==> src/rtl/country_sensor_conditioner_pkg.sv <==
// Shared encodings for the country-road light and the loop sensor conditioner FSM.
package country_sensor_conditioner_pkg;

  localparam logic [1:0] LIGHT_RED    = 2'd0;
  localparam logic [1:0] LIGHT_YELLOW = 2'd1;
  localparam logic [1:0] LIGHT_GREEN  = 2'd2;

  typedef enum logic [2:0] {
    ST_IDLE   = 3'd0,
    ST_REQ    = 3'd1,
    ST_SERVE  = 3'd2,
    ST_EXTEND = 3'd3,
    ST_FAULT  = 3'd4
  } sensor_state_t;

  // Code 3 is unused by the controller and reads as not-green, i.e. red.
  function automatic logic is_green(input logic [1:0] light);
    return light == LIGHT_GREEN;
  endfunction

endpackage

==> src/rtl/country_sensor_conditioner_debounce.sv <==
// Loop detector synchroniser and debouncer; emits the clean level plus one-cycle
// arrival/departure pulses aligned with the first cycle of the new level.
module sensor_debounce #(
  parameter int SYNC_STAGES  = 2,
  parameter int DEBOUNCE_CYC = 16
) (
  input  logic i_clk,
  input  logic i_clear_n,
  input  logic i_loop_raw,
  output logic o_det,
  output logic o_arr,
  output logic o_dep
);

  localparam int CW = $clog2(DEBOUNCE_CYC + 1);

  logic [SYNC_STAGES-1:0] r_sync;
  logic [CW-1:0]          r_cnt;
  logic                   r_det;
  logic                   r_arr;
  logic                   r_dep;
  logic                   w_sync;

  assign w_sync = r_sync[SYNC_STAGES-1];

  always_ff @(posedge i_clk) begin
    if (!i_clear_n) begin
      r_sync <= '0;
      r_cnt  <= '0;
      r_det  <= 1'b0;
      r_arr  <= 1'b0;
      r_dep  <= 1'b0;
    end else begin
      r_sync <= {r_sync[SYNC_STAGES-2:0], i_loop_raw};
      r_arr  <= 1'b0;
      r_dep  <= 1'b0;
      if (w_sync != r_det) begin
        if (r_cnt == CW'(DEBOUNCE_CYC - 1)) begin
          r_det <= w_sync;
          r_cnt <= '0;
          r_arr <= w_sync;
          r_dep <= ~w_sync;
        end else begin
          r_cnt <= r_cnt + CW'(1);
        end
      end else begin
        r_cnt <= '0;
      end
    end
  end

  assign o_det = r_det;
  assign o_arr = r_arr;
  assign o_dep = r_dep;

endmodule

==> src/rtl/country_sensor_conditioner.sv <==
// Country-road loop conditioner: vehicle queue counter, hold-over timer, stuck-loop
// detection and the request FSM feeding the highway/country light controller.
module country_sensor_conditioner
  import country_sensor_conditioner_pkg::*;
#(
  parameter int SYNC_STAGES  = 2,
  parameter int DEBOUNCE_CYC = 16,
  parameter int CNT_W        = 4,
  parameter int HOLD_CYC     = 8,
  parameter int STUCK_CYC    = 4096
) (
  input  logic             clk,
  input  logic             clear_n,
  input  logic             loop_raw,
  input  logic [1:0]       cntry,
  output logic             x,
  output logic [CNT_W-1:0] veh_count,
  output logic             fault
);

  localparam int HW = $clog2(HOLD_CYC + 1);
  localparam int SW = $clog2(STUCK_CYC + 1);
  localparam logic [CNT_W-1:0] CNT_MAX = '1;

  logic             w_det, w_arr, w_dep;
  logic             w_green, w_demand, w_stuck_hit;
  logic [CNT_W-1:0] r_veh_count;
  logic [SW-1:0]    r_stuck;
  logic [HW-1:0]    r_hold;
  sensor_state_t    r_state;
  logic             r_x;
  logic             r_fault;

  sensor_debounce #(
    .SYNC_STAGES (SYNC_STAGES),
    .DEBOUNCE_CYC(DEBOUNCE_CYC)
  ) u_debounce (
    .i_clk     (clk),
    .i_clear_n (clear_n),
    .i_loop_raw(loop_raw),
    .o_det     (w_det),
    .o_arr     (w_arr),
    .o_dep     (w_dep)
  );

  assign w_green     = is_green(cntry);
  assign w_demand    = w_det | (r_veh_count != '0);
  assign w_stuck_hit = w_det & (r_stuck == SW'(STUCK_CYC - 1));

  // Stuck timer saturates so the fault keeps re-asserting while the loop stays on.
  always_ff @(posedge clk) begin
    if (!clear_n || !w_det) begin
      r_stuck <= '0;
    end else if (!w_stuck_hit) begin
      r_stuck <= r_stuck + SW'(1);
    end
  end

  always_ff @(posedge clk) begin
    if (!clear_n || w_stuck_hit) begin
      r_veh_count <= '0;
    end else if (w_arr && !w_green && r_veh_count != CNT_MAX) begin
      r_veh_count <= r_veh_count + CNT_W'(1);
    end else if (w_dep && w_green && r_veh_count != '0) begin
      r_veh_count <= r_veh_count - CNT_W'(1);
    end
  end

  always_ff @(posedge clk) begin
    if (!clear_n) begin
      r_state <= ST_IDLE;
      r_hold  <= '0;
      r_x     <= 1'b0;
      r_fault <= 1'b0;
    end else if (w_stuck_hit) begin
      r_state <= ST_FAULT;
      r_x     <= 1'b0;
      r_fault <= 1'b1;
    end else begin
      case (r_state)
        ST_IDLE: if (w_demand) begin
          r_state <= ST_REQ;
          r_x     <= 1'b1;
        end
        ST_REQ: if (w_green) r_state <= ST_SERVE;
        ST_SERVE: begin
          if (!w_green) begin
            r_state <= w_demand ? ST_REQ : ST_IDLE;
            r_x     <= w_demand;
          end else if (!w_demand) begin
            r_state <= ST_EXTEND;
            r_hold  <= HW'(HOLD_CYC);
          end
        end
        ST_EXTEND: begin
          if (!w_green) begin
            r_state <= w_demand ? ST_REQ : ST_IDLE;
            r_x     <= w_demand;
          end else if (w_demand) begin
            r_state <= ST_SERVE;
          end else if (r_hold == HW'(1)) begin
            r_state <= ST_IDLE;
            r_x     <= 1'b0;
          end else begin
            r_hold <= r_hold - HW'(1);
          end
        end
        ST_FAULT: if (!w_det) begin
          r_state <= ST_IDLE;
          r_fault <= 1'b0;
        end
        default: begin
          r_state <= ST_IDLE;
          r_x     <= 1'b0;
          r_fault <= 1'b0;
        end
      endcase
    end
  end

  assign x         = r_x;
  assign veh_count = r_veh_count;
  assign fault     = r_fault;

endmodule

==> config.mk <==
export PLATFORM = ihp-sg13g2
export DESIGN_NAME = country_sensor_conditioner
export DESIGN_NICKNAME = d
export VERILOG_FILES = /design/src/rtl/country_sensor_conditioner_pkg.sv /design/src/rtl/country_sensor_conditioner_debounce.sv /design/src/rtl/country_sensor_conditioner.sv
export SDC_FILE = /design/constraint.sdc
export NUM_CORES = 1
export LEC_CHECK = 0
export BUFFER_PORTS_ARGS = -buffer_cell sg13g2_buf_1
export CORE_MARGIN = 17
export CORE_UTILIZATION = 50
export CTS_CLUSTER_DIAMETER = 60
export DETAILED_ROUTE_END_ITERATION = 10
export PLACE_DENSITY = 0.8
export SYNTH_ARGS = -nofsm -noshare
export SYNTH_HDL_FRONTEND = slang
export SYNTH_SLANG_ARGS = --single-unit
export TNS_END_PERCENT = 10
==> constraint.sdc <==
create_clock -name clk -period 1.05 [get_ports clk]
set_input_delay 0.21 -clock clk [delete_from_list [all_inputs] [get_ports clk]]
set_output_delay 0.21 -clock clk [all_outputs]
set_load 0.005 [all_outputs]
After elaboration in Yosys (flattened, before gate mapping)
Index checks and enable logic that the tools add are counted.
- logic and storage cells: 105
- input bits: 5
- output and inout port bits: 6
- flip-flop bits (word level): 36
- muxes and demuxes: 28
- equal/unequal tests: 29
- reductions and logical operators: 24
- $add $sub $neg: 5
- bitwise gates (word level): 7
- operator list (kind ; number):
    $mux W4 ; 7
    $mux W3 ; 9
    $ne A2 B2 Y1 const B ; 9
    $ne A3 B3 Y1 const B ; 6
    $pmux W3 S5 ; 1
    $reduce_and A5 Y1 ; 3
    $add A13 B1 Y13 const B ; 1
    $eq A13 B12 Y1 const B ; 1
    $ne A4 B4 Y1 const B ; 3
    $mux W1 ; 8
    $pmux W4 S2 ; 1
    $sub A4 B1 Y4 const B ; 2
    $reduce_and A7 Y1 ; 1
    $eq A3 B2 Y1 const B ; 2
    $add A5 B1 Y5 const B ; 1
    $eq A5 B4 Y1 const B ; 1
    $ne A5 B5 Y1 const B ; 1
    $not A1 Y1 ; 5
    $add A4 B1 Y4 const B ; 1
    $eq A4 B1 Y1 const B ; 1
    $logic_and A1 B1 Y1 ; 4
    $pmux W1 S4 ; 1
    $reduce_and A2 Y1 ; 2
    $reduce_bool A2 Y1 ; 2
    other kinds (16) ; 20

Depth between registers and ports, before layout
Gate-level depths: netlist (run 1).
- depth after elaboration: 6
- mapped depth: 6
- mapped depth without buffers: 4

By module
Synthesis (run 1) repeated with hierarchy kept, for this count alone.
- cells, all modules: 218
- area total of the unflattened synthesis: 3581.6 sq um
- by module, submodules not included (module ; area an instance (sq um) ; cells each ; sequential area each (sq um) ; instances):
    country_sensor_conditioner ; 2848.5 ; 185 ; 1273.7 ; 1
    sensor_debounce ; 733.0 ; 33 ; 489.9 ; 1

Worst setup path before layout (run 1)
OpenSTA, ideal clock, no wires.
- path type: register to register
- start point: register r_veh_count[1] (netlist: veh_count[1])
- end point: register r_hold[0]
- arrival: 0.999 ns
- required time: 0.928 ns
- buffers on the path: 1
- library setup time: 0.122 ns
- period minus slack after synthesis: 1.121 ns
- slack: -0.071 ns
- stages on the path, launching flop included: 6
- path through: dfrbpq_1 -> buf_8 -> or4_1 -> nor4_2 -> nor2b_1 -> mux2_1
- word-level cells in the longest chain between the ends: 4
- elaborated cells between the ends (all ways): 5
- those cells by class: eq/ne (2); bitwise (1); reduce/logical (2)
- ends and longest elaborated chain (element ; line ; RTL):
    start, declared ; country_sensor_conditioner.sv:27 ; logic [CNT_W-1:0] r_veh_count;
    start signal, assigned ; country_sensor_conditioner.sv:63 ; r_veh_count <= r_veh_count + CNT_W'(1);
    start signal, assigned ; country_sensor_conditioner.sv:65 ; r_veh_count <= r_veh_count - CNT_W'(1);
    $reduce_bool A4 Y1 * ; country_sensor_conditioner.sv:47 ; assign w_demand = w_det | (r_veh_count != '0);
    $or A1 B1 Y1 * ; country_sensor_conditioner.sv:47 ;
    $ne A2 B2 Y1 (no source line) ; n/a ;
    $reduce_and A7 Y1 (no source line) * ; n/a ;
    end signal, assigned ; country_sensor_conditioner.sv:92 ; r_hold <= HW'(HOLD_CYC);
    end signal, assigned ; country_sensor_conditioner.sv:105 ; r_hold <= r_hold - HW'(1);
    end, declared ; country_sensor_conditioner.sv:29 ; logic [HW-1:0] r_hold;
Mark *: on every way between the ends. The rest lies on a longest branch, timed or not.
A chain may end at the register's enable or synchronous reset.

Final worst setup path (run 1)
- start point: register u_debounce.r_det (netlist: u_debounce.o_det)
- end point: register r_hold[1]
- word-level cells in the longest chain between the ends: 3
- elaborated cells between the ends (all ways): 6
- those cells by class: eq/ne (2); bitwise (3); reduce/logical (1)
- ends and longest elaborated chain (element ; line ; RTL):
    start, declared ; country_sensor_conditioner_debounce.sv:19 ; logic r_det;
    start signal, assigned ; country_sensor_conditioner_debounce.sv:39 ; r_det <= w_sync;
    $or A1 B1 Y1 / $and A1 B1 Y1 (equally long branches) ; country_sensor_conditioner.sv:47, country_sensor_conditioner.sv:48 ;
    $ne A2 B2 Y1 (no source line) / $not A1 Y1 (equally long branches) ; n/a ;
    $reduce_and A7 Y1 (no source line) * ; n/a ;
Marked as above.

==> results of run 1 <==
## cell usage in the layout (no fill, tap or decap), types with 4 or more instances in the layout
cell type  instances
o21ai_1            8
a221oi_1           7
mux2_1             4
inv_1             16
buf_1             40
and4_1             6
nand4_1            4
nand2_1           12
nor4_1             4
nor3_1            17
dfrbpq_1          35
nand3_1            7
buf_2              5
nand2b_1           5
nor2_1            18
a21oi_1           20
tiehi             36
and2_1            14
buf_4              9
a21o_1             5
## worst paths after layout
kind	end	slack, ns	depth (start not counted)
hold / removal	u_debounce.r_sync[0]	0.14	2
hold reg to reg	u_debounce.r_sync[1]	0.27	1
setup reg to reg	r_hold[1]	-0.04	5
setup / recovery	r_hold[1]	-0.04	5
## where the power goes
| part | switching [W] | internal (W) |
|---|---|---|
| clock network | 0.000316 | 0.000325 |
| logic | 0.0000341 | 0.0000123 |
| registers | 0.00000222 | 0.00186 |
## stage by stage
| step | total power (W) | utilization, % | instances | setup TNS [ns] | instance area, um2 |
|---|---|---|---|---|---|
| final | 0.00255 | 63.1 | 299 | -0.0884 | 4180 |
| after global routing | 0.00264 | 63.1 | 299 | -0.581 | 4180 |
| after CTS | 0.00257 | 62.9 | 298 | -0.0652 | 4170 |
| after detailed placement | 0.00192 | 60.5 | 285 | -0.128 | 4010 |
| after global placement | 0.00192 | 60.5 | 285 | -0.00339 | 4010 |
| after floorplan | 0.00191 | - | 252 | -0.000713 | 3790 |
## cells by family after synthesis
logic type,synth area share (%)
compound gates,12.5
flops,49.9
mux,2.06
xor+xnor,2.06
simple gates,28.6
other cells,0.206
buf+inv,4.68
## repair_timing
action | CTS | global route
endpoints found under the setup margin | 11 | 28
resized for setup | 3 | 4
cloned | 0 | 0
endpoints found under the hold margin | 0 | 0
pin swaps | 0 | 3
setup buffers | 0 | 1
## routing by layer
layer   vias up  global-route usage [%]
Metal1      925                       -
Metal2      748                    16.4
Metal3       30                    9.59
Metal4        0                       0
Metal5        -                       0
## critical path, stage by stage, from the launching register on
cell and delay, ns:
dfrbpq_2 0.20, or4_1 0.24, nor4_2 0.18, nand3_1 0.16
buf_1 0.10, o21ai_1 0.09
## sequential cells by signal (all words and copies together), names as in the netlist
register and count:
fault 1, u_debounce.o_det 1, r_state 3, u_debounce.o_arr 1, u_debounce.r_sync 2, r_hold 4, x 1, u_debounce.o_dep 1
veh_count 4, u_debounce.r_cnt 5, r_stuck 13
## final cells by class
class | count | area [um2] | share of cell area, %
timing repair buffer | 45 | 336 | 8.02
clock buffer | 9 | 131 | 3.12
clock inverter | 4 | 21.8 | 0.520
inverter | 12 | 65.3 | 1.56
sequential | 36 | 1770 | 42.2
tie | 36 | 261 | 6.24
multi-input combinational | 157 | 1600 | 38.3
==> reports/qor.yml, run 1 <==
status:
  status: "finished with violations"
  violations: "setup timing"
clock_tree:
  cts_buffers: 9
  clockBufferDepth: 2
  root_buffer: "buf_4"
  path_clk_slew_ns: 0.04
  cts_htree_levels: 3
  cts_sinks: 36
  cts-hold-fix-buffers: 0
  clock_latency_ns: 0.22
  cts_tree: "built"
global_routing:
  grt_max_degree: 9
  grt_pass1_vias: 1785
  grt_pass1_wl_um: 9840
  grt_overflow_total: 0
  antenna_found_initial: 0
  grt.total_usage_pct: 6.28
drt:
  antenna_left: 0
  drt-pass1-iter-count: 4
  drt-initial-drc-count: 65
  drt-wirelength-per-cell_um: 19.2
  metal2_length_um: 3070
  routed_wl_um: 5740
  drc: 0
  routed-wl-metal4_um: 159
  vias: 1703
  top_layer_used: "Metal4"
  wl_metal3_um: 2510
  viasPerCell: 5.70
worst_setup_path:
  crit_fanout: 3
  end_kind: "flip-flop"
  timing.rr.start: "u_debounce.o_det"
  crit_start: "u_debounce.o_det"
  start_kind: "flip-flop"
  cp.arrival_ns: 1.18
  critical_path_required_ns: 1.13
  critical_path_class: "flip-flop to flip-flop"
die:
  core_um2: 6630
  die_h_um: 118
  tap_cells: 0
  io_pins: 11
  fp-row-count: 21
  die_x_um: 118
  dieArea_um2: 13900
  start_util_pct: 53.3
timing:
  max_slew.worst_pin.slew_ns: 0.233
  setup_viol: 4
  hold-worst-slack_ns: 0.141
  max_freq_ghz: 0.914
  skew_ns: 0.00523
  hold_viol: 0
  drv_fanout: 0
  slew_viol_final: 0
  fin_crit_sh_pct: 104
  period_needed_ns: 1.09
  grt_setup_unrepaired: "true"
  fin_ws_ns: -0.0446
  max-slew-margin-rel_pct: 90.7
yosys:
  ys_ff_latch: 36
  post-synth-top-area-cell: "dfrbpq_1"
  ys.flop_type: "dfrbpq_1"
  synth_common_cells: "36 x dfrbpq_1, 20 x a21oi_1, 18 x nor2_1"
  synthCells: 217
  seq_area_frac_synth_pct: 49.9
  yosysMostFrequentCell: "dfrbpq_1"
  yosys-top-cells-area: "dfrbpq_1 50%, a21oi_1 5.1%, nor3_1 4.4%"
  yosysWarnings: 1
  synth_top_area_share_pct: 49.9
  synth_cell_types: 30
  syn_area_um2: 3530
  avgSynthCellArea_um2: 16.3
power:
  ir_drop_mv: 3.98
  p_leak_nw: 168
  power-per-cell-area_nw_per_um2: 608
placement:
  io_buffers: 10
  dp.final_hpwl_um: 4330
  place_congestion: 0.445
  pre_cts_slack_ns: -0.0408
worst_hold_path:
  min_path_type: "primary input to flip-flop"
  hold_start: "loop_raw"
finish:
  num_antenna_cells: 0
  n_fill_cell: 352
  area.growth.synth_to_final_pct: 18.5
  drive_gt1_share_pct: 6.69
  fin_nets: 302
job:
  max_cap_viol_count: 0
No activity file was read; power rests on OpenSTA's default activity.
==> inputs of run 2 (changes only) <==
--- a/config.mk
+++ b/config.mk
@@ -7,10 +7,10 @@
 export LEC_CHECK = 0
 export BUFFER_PORTS_ARGS = -buffer_cell sg13g2_buf_1
 export CORE_MARGIN = 17
-export CORE_UTILIZATION = 50
+export CORE_UTILIZATION = 49
 export CTS_CLUSTER_DIAMETER = 60
 export DETAILED_ROUTE_END_ITERATION = 10
-export PLACE_DENSITY = 0.8
+export PLACE_DENSITY = 0.76
 export SYNTH_ARGS = -nofsm -noshare
 export SYNTH_HDL_FRONTEND = slang
 export SYNTH_SLANG_ARGS = --single-unit
==> constraint.sdc (replaced) <==
create_clock -name clk -period 1.35 [get_ports clk]
set_input_delay 0.27 -clock clk [delete_from_list [all_inputs] [get_ports clk]]
set_output_delay 0.27 -clock clk [all_outputs]
set_load 0.005 [all_outputs]
==> reports/qor.yml, run 2 (synthesized netlist as in run 1, its figures left out) <==
status:
  status: "complete, no violations"
placement:
  place_congestion: 0.450  # +0.94%
  io_buffers: 10  # unchanged
  dp.final_hpwl_um: 4010  # -7.3%
worst_setup_path:
  crit_chain: "or4_1 -> nor4_2 -> nor2b_1 -> mux2_1"
  critical_path_class: "flip-flop to flip-flop"
  crit_fanout: 5  # +2
  critical_path_required_ns: 1.47  # +0.34 ns
  start_kind: "flip-flop"
  cp_slowest_cell: "or4_1"
  cpPeakStageDelay_ns: 0.24  # about the same
  end_kind: "flip-flop"
  cp.arrival_ns: 1.29  # +0.11 ns
finish:
  fin_nets: 278  # -7.9%
  reg.largest.list: "r_stuck: 13 flops, u_debounce.r_cnt: 5 flops"
  fin_util_pct: 59.6  # -3.6 points
  drive_gt1_share_pct: 4.36  # -2.3 points
  largest_register_ffs: 13  # unchanged
  num_antenna_cells: 0  # unchanged
  n_fill_cell: 369  # +4.8%
  top_register: "r_stuck"
  most-common-layout-cells: "36 x dfrbpq_1, 36 x tiehi, 20 x a21oi_1"
  area.growth.synth_to_final_pct: 13.1
clock_tree:
  clock_latency_ns: 0.23  # about the same
  cts_tree: "built"
  cts_resized: 0  # -3
  postCtsSetupBuffers: 0  # unchanged
  cts_sinks: 36  # unchanged
  cts-hold-fix-buffers: 0  # unchanged
  cts_htree_levels: 3  # unchanged
  cts_buffers: 9  # unchanged
  clockBufferDepth: 2  # unchanged
  path_clk_slew_ns: 0.04  # about the same
  root_buffer: "buf_4"
power:
  ir_drop_mv: 4.86  # +22%
  power-per-cell-area_nw_per_um2: 496  # -18%
  p_leak_nw: 181  # +7.4%
die:
  die_h_um: 119  # +0.72%
  fp-row-count: 21  # unchanged
  tap_cells: 0  # unchanged
  start_util_pct: 52.7  # -0.61 points
  core_um2: 6710  # +1.1%
  die_x_um: 119  # +0.72%
  io_pins: 11  # unchanged
  dieArea_um2: 14100  # +1.4%
timing:
  skew_ns: 0.00566  # +0.000436 ns
  fin_crit_sh_pct: 87.3  # -17 points
  setup_viol: 0  # -4
  max_slew.worst_pin.slew_ns: 0.246  # +0.0132 ns
  slew_viol_final: 0  # unchanged
  drv_fanout: 0  # unchanged
  tns_ns: 0  # +0.0884 ns
  hold_viol: 0  # unchanged
  max-slew-margin-rel_pct: 90.2  # -0.53 points
  max_freq_ghz: 0.848  # -7.1%
  grt_setup_unrepaired: "false"
  period_needed_ns: 1.18  # +0.0839 ns
drt:
  drt-initial-drc-count: 59  # -9.2%
  wl_metal3_um: 2410  # -3.8%
  metal2_length_um: 2850  # -7.1%
  drt-wirelength-per-cell_um: 19.3  # +0.65%
  vias: 1626  # -4.5%
  drt-pass1-iter-count: 4  # unchanged
  antenna_left: 0  # unchanged
  routed_wl_um: 5310  # -7.4%
  routed-wl-metal4_um: 45  # -72%
  drc: 0  # unchanged
  viasPerCell: 5.91  # +3.8%
global_routing:
  grt_pass1_vias: 1607  # -10%
  grt_pass1_wl_um: 8990  # -8.6%
  use_metal2_pct: 14.0  # -2.4 points
  use_metal3_pct: 8.98  # -0.61 points
  grt_overflow_total: 0  # unchanged
  grt_use_metal4_pct: 0  # unchanged
  antenna_found_initial: 0  # unchanged
  busiest_layer: "Metal2"
  grt_max_degree: 9  # unchanged
  grt.total_usage_pct: 5.60  # -0.68 points
worst_hold_path:
  min_path_type: "primary input to flip-flop"
job:
  max_cap_viol_count: 0  # unchanged
==> run 2: cell count changes in the layout (fill, tap and decap cells not counted) <==
| cell | before | now |
|---|---|---|
| dfrbpq_1 | 35 | 36 |
| and2_2 | 1 | 0 |
| dfrbpq_2 | 1 | 0 |
| and4_2 | 2 | 0 |
| and4_1 | 6 | 8 |
| nor2b_2 | 1 | 0 |
| and2_1 | 14 | 15 |
| nor2b_1 | 3 | 4 |
| buf_1 | 40 | 19 |
| buf_2 | 5 | 2 |
==> run 2: metrics by stage <==
step	hold WS (ns)	total power [W]	worst slack, ns	cell area [um2]	instances
after detailed placement	0.258	0.00149	0.105	3840	262
after CTS	0.185	0.00199	0.194	3990	275
after floorplan	0.249	0.00149	0.229	3780	252
final	0.189	0.00198	0.171	3990	275
after global routing	0.175	0.00205	0.0766	3990	275
after global placement	0.251	0.00149	0.146	3840	262
==> run 2: final timing paths <==
check	endpoint	depth (start not counted)	slack, ns	startpoint
max reg2reg	r_hold[0]	4	0.17	veh_count[0]
min reg2reg	u_debounce.r_sync[1]	1	0.27	u_debounce.r_sync[0]
min	u_debounce.r_sync[0]	2	0.19	loop_raw
max	r_hold[0]	4	0.17	veh_count[0]
==> run 2: routing by layer <==
metal,vias up,share of wire [%]
Metal2,738,54
Metal3,14,45
Metal1,874,-
Metal5,-,0
Metal4,0,0.85
==> run 2: layout make-up <==
class	instances	area (um2)	area share, %
sequential	36	1760	44.2
multi-input combinational	157	1590	39.9
tie	36	261	6.54
timing repair buffer	21	156	3.91
clock buffer	9	131	3.27
inverter	12	65.3	1.64
clock inverter	4	21.8	0.545
==> run 2: worst max-delay path, delay by kind of cell (launching register included) <==
family           cells  cell delay [ns]
AND/OR/NAND/NOR      3             0.67
flip-flops           1             0.22
multiplexers         1             0.18
==> run 2: where the power goes <==
group          internal, W  switching, W
clock network     0.000253      0.000250
registers          0.00144    0.00000162
logic           0.00000730     0.0000253
==> inputs of run 3 (changes only) <==
--- a/config.mk
+++ b/config.mk
@@ -11,6 +11,7 @@
 export CTS_CLUSTER_DIAMETER = 60
 export DETAILED_ROUTE_END_ITERATION = 10
 export PLACE_DENSITY = 0.76
+export SETUP_SLACK_MARGIN = 0.4
 export SYNTH_ARGS = -nofsm -noshare
 export SYNTH_HDL_FRONTEND = slang
 export SYNTH_SLANG_ARGS = --single-unit
==> reports/qor.yml, run 3 (synthesized netlist as in run 1, its figures left out) <==
status:
  status: "complete, no violations"
clock_tree:
  cts_htree_levels: 3  # unchanged
  root_buffer: "buf_4"
  cts_sinks: 36  # unchanged
  clockBufferDepth: 2  # unchanged
  path_clk_slew_ns: 0.04  # about the same
  cts_buffers: 9  # unchanged
  clock_latency_ns: 0.23  # about the same
  cts_tree: "built"
  cts-hold-fix-buffers: 0  # unchanged
power:
  power-per-cell-area_nw_per_um2: 475  # -4.1%
  p_leak_nw: 173  # -4.0%
  ir_drop_mv: 4.24  # -13%
finish:
  num_antenna_cells: 0  # unchanged
  n_fill_cell: 354  # -4.1%
  multi_input_area_um2: 1640  # +2.7%
  area.growth.synth_to_final_pct: 18.4
  top_register: "r_stuck"
  most-common-layout-cells: "36 x tiehi, 31 x buf_1, 28 x dfrbpq_1"
  reg.largest.list: "r_stuck: 13 flops, u_debounce.r_cnt: 5 flops"
  final_common_cell: "tiehi"
  drive_gt1_share_pct: 12.0  # +7.7 points
  fin_util_pct: 62.4  # +2.8 points
  final_area_um2: 4180  # +4.7%
  register_area_um2: 1780  # +0.82%
  fin_nets: 294  # +5.8%
  largest_register_ffs: 13  # unchanged
worst_setup_path:
  path_buf_inv: 0  # unchanged
  start_kind: "flip-flop"
  crit_fanout: 5  # unchanged
  end_kind: "flip-flop"
  path_delay_family: "simple AND/OR/NAND/NOR gates"
  crit_chain: "and4_2 -> and4_2 -> a21oi_1 -> mux2_1"
  cp_slowest_cell: "and4_2"
  timing.critical_path.mode_cell: "and4_2"
  cpPeakStageDelay_ns: 0.22  # -0.02 ns
  critical_path_required_ns: 1.45  # -0.02 ns
  cp.arrival_ns: 1.15  # -0.14 ns
  critical_path_class: "flip-flop to flip-flop"
timing:
  max_freq_ghz: 0.958  # +13%
  skew_ns: 0.00525  # -0.000416 ns
  fin_ws_ns: 0.306  # +0.135 ns
  hold-worst-slack_ns: 0.193  # +0.00361 ns
  slew_viol_final: 0  # unchanged
  setup_viol: 0  # unchanged
  grt_setup_unrepaired: "true"
  tns_ns: 0  # unchanged
  fin_crit_sh_pct: 77.3  # -10 points
  period_needed_ns: 1.04  # -0.135 ns
  max-slew-margin-rel_pct: 90.3  # +0.12 points
  hold_viol: 0  # unchanged
  max_slew.worst_pin.slew_ns: 0.243  # -0.00303 ns
  drv_fanout: 0  # unchanged
die:
  dieArea_um2: 14100  # unchanged
  die_h_um: 119  # unchanged
  fp-row-count: 21  # unchanged
  start_util_pct: 52.7  # unchanged
  die_x_um: 119  # unchanged
  core_um2: 6710  # unchanged
  tap_cells: 0  # unchanged
  io_pins: 11  # unchanged
drt:
  drt-pass1-iter-count: 4  # unchanged
  antenna_left: 0  # unchanged
  viasPerCell: 5.91  # about the same
  drt-initial-drc-count: 55  # -6.8%
  wl_metal3_um: 2490  # +3.0%
  routed-wl-metal4_um: 147  # +230%
  drc: 0  # unchanged
  vias: 1721  # +5.8%
  routed_wl_um: 5800  # +9.2%
  metal2_length_um: 3170  # +11%
  drt-wirelength-per-cell_um: 19.9  # +3.2%
global_routing:
  grt_overflow_total: 0  # unchanged
  grt_pass1_wl_um: 9770  # +8.7%
  grt_max_degree: 9  # unchanged
  grt.total_usage_pct: 6.22  # +0.62 points
  antenna_found_initial: 0  # unchanged
  grt_pass1_vias: 1693  # +5.4%
placement:
  io_buffers: 10  # unchanged
  pre_cts_slack_ns: 0.169  # +0.0646 ns
  dp.final_hpwl_um: 4030  # +0.43%
  postPlaceCellArea_um2: 3850  # +0.28%
  place_congestion: 0.458  # +1.9%
job:
  max_cap_viol_count: 0  # unchanged
worst_hold_path:
  min_path_type: "primary input to flip-flop"
run 3: layout make-up:
class	count	share of cell area, %
flip-flops and latches	36	42.5
clock inverters	4	0.521
inverters	12	1.61
clock buffers	9	3.12
tie cells	36	6.25
repair buffers	37	6.81
multi-input cells	157	39.2
run 3: layer usage:
metal   track usage (%)  part of all wire, %
Metal5                0                    0
Metal4                0                  2.5
Metal3             9.62                   43
Metal2             16.0                   55
run 3: worst register-to-register path, stage delays in order (launching register included):
cell and delay (ns):
dfrbpq_2 0.20, and4_2 0.20, and4_2 0.22, a21oi_1 0.13, mux2_1 0.17
run 3: power breakdown:
part	total [W]	switching, W	internal [W]
Combinational	0.0000356	0.0000267	0.00000881
Sequential	0.00145	0.00000181	0.00144
Clock	0.000507	0.000254	0.000253
run 3: worst paths after layout:
kind                                            from              endpoint  slack [ns]  cells after the start
worst min register to register  u_debounce.r_sync[0]  u_debounce.r_sync[1]        0.27                      1
worst max register to register            r_stuck[8]            r_stuck[3]        0.31                      4
worst min-delay path                        loop_raw  u_debounce.r_sync[0]        0.19                      2
worst max-delay path                      r_stuck[8]            r_stuck[3]        0.31                      4
run 3: per-stage QoR:
stage,power [W],instances
after floorplan,0.00149,252
after global placement,0.00149,263
after detailed placement,0.00149,263
after CTS,0.00200,289
after global routing,0.00205,291
final,0.00199,291
run 3: repair_timing:
action | 4_1_cts | 5_1_grt
resized for setup | 15 | 5
pin swaps | 9 | 3
gates cloned | 0 | 0
setup buffers | 13 | 2
endpoints found under the hold margin | 0 | 0
setup endpoints to repair | 28 | 34
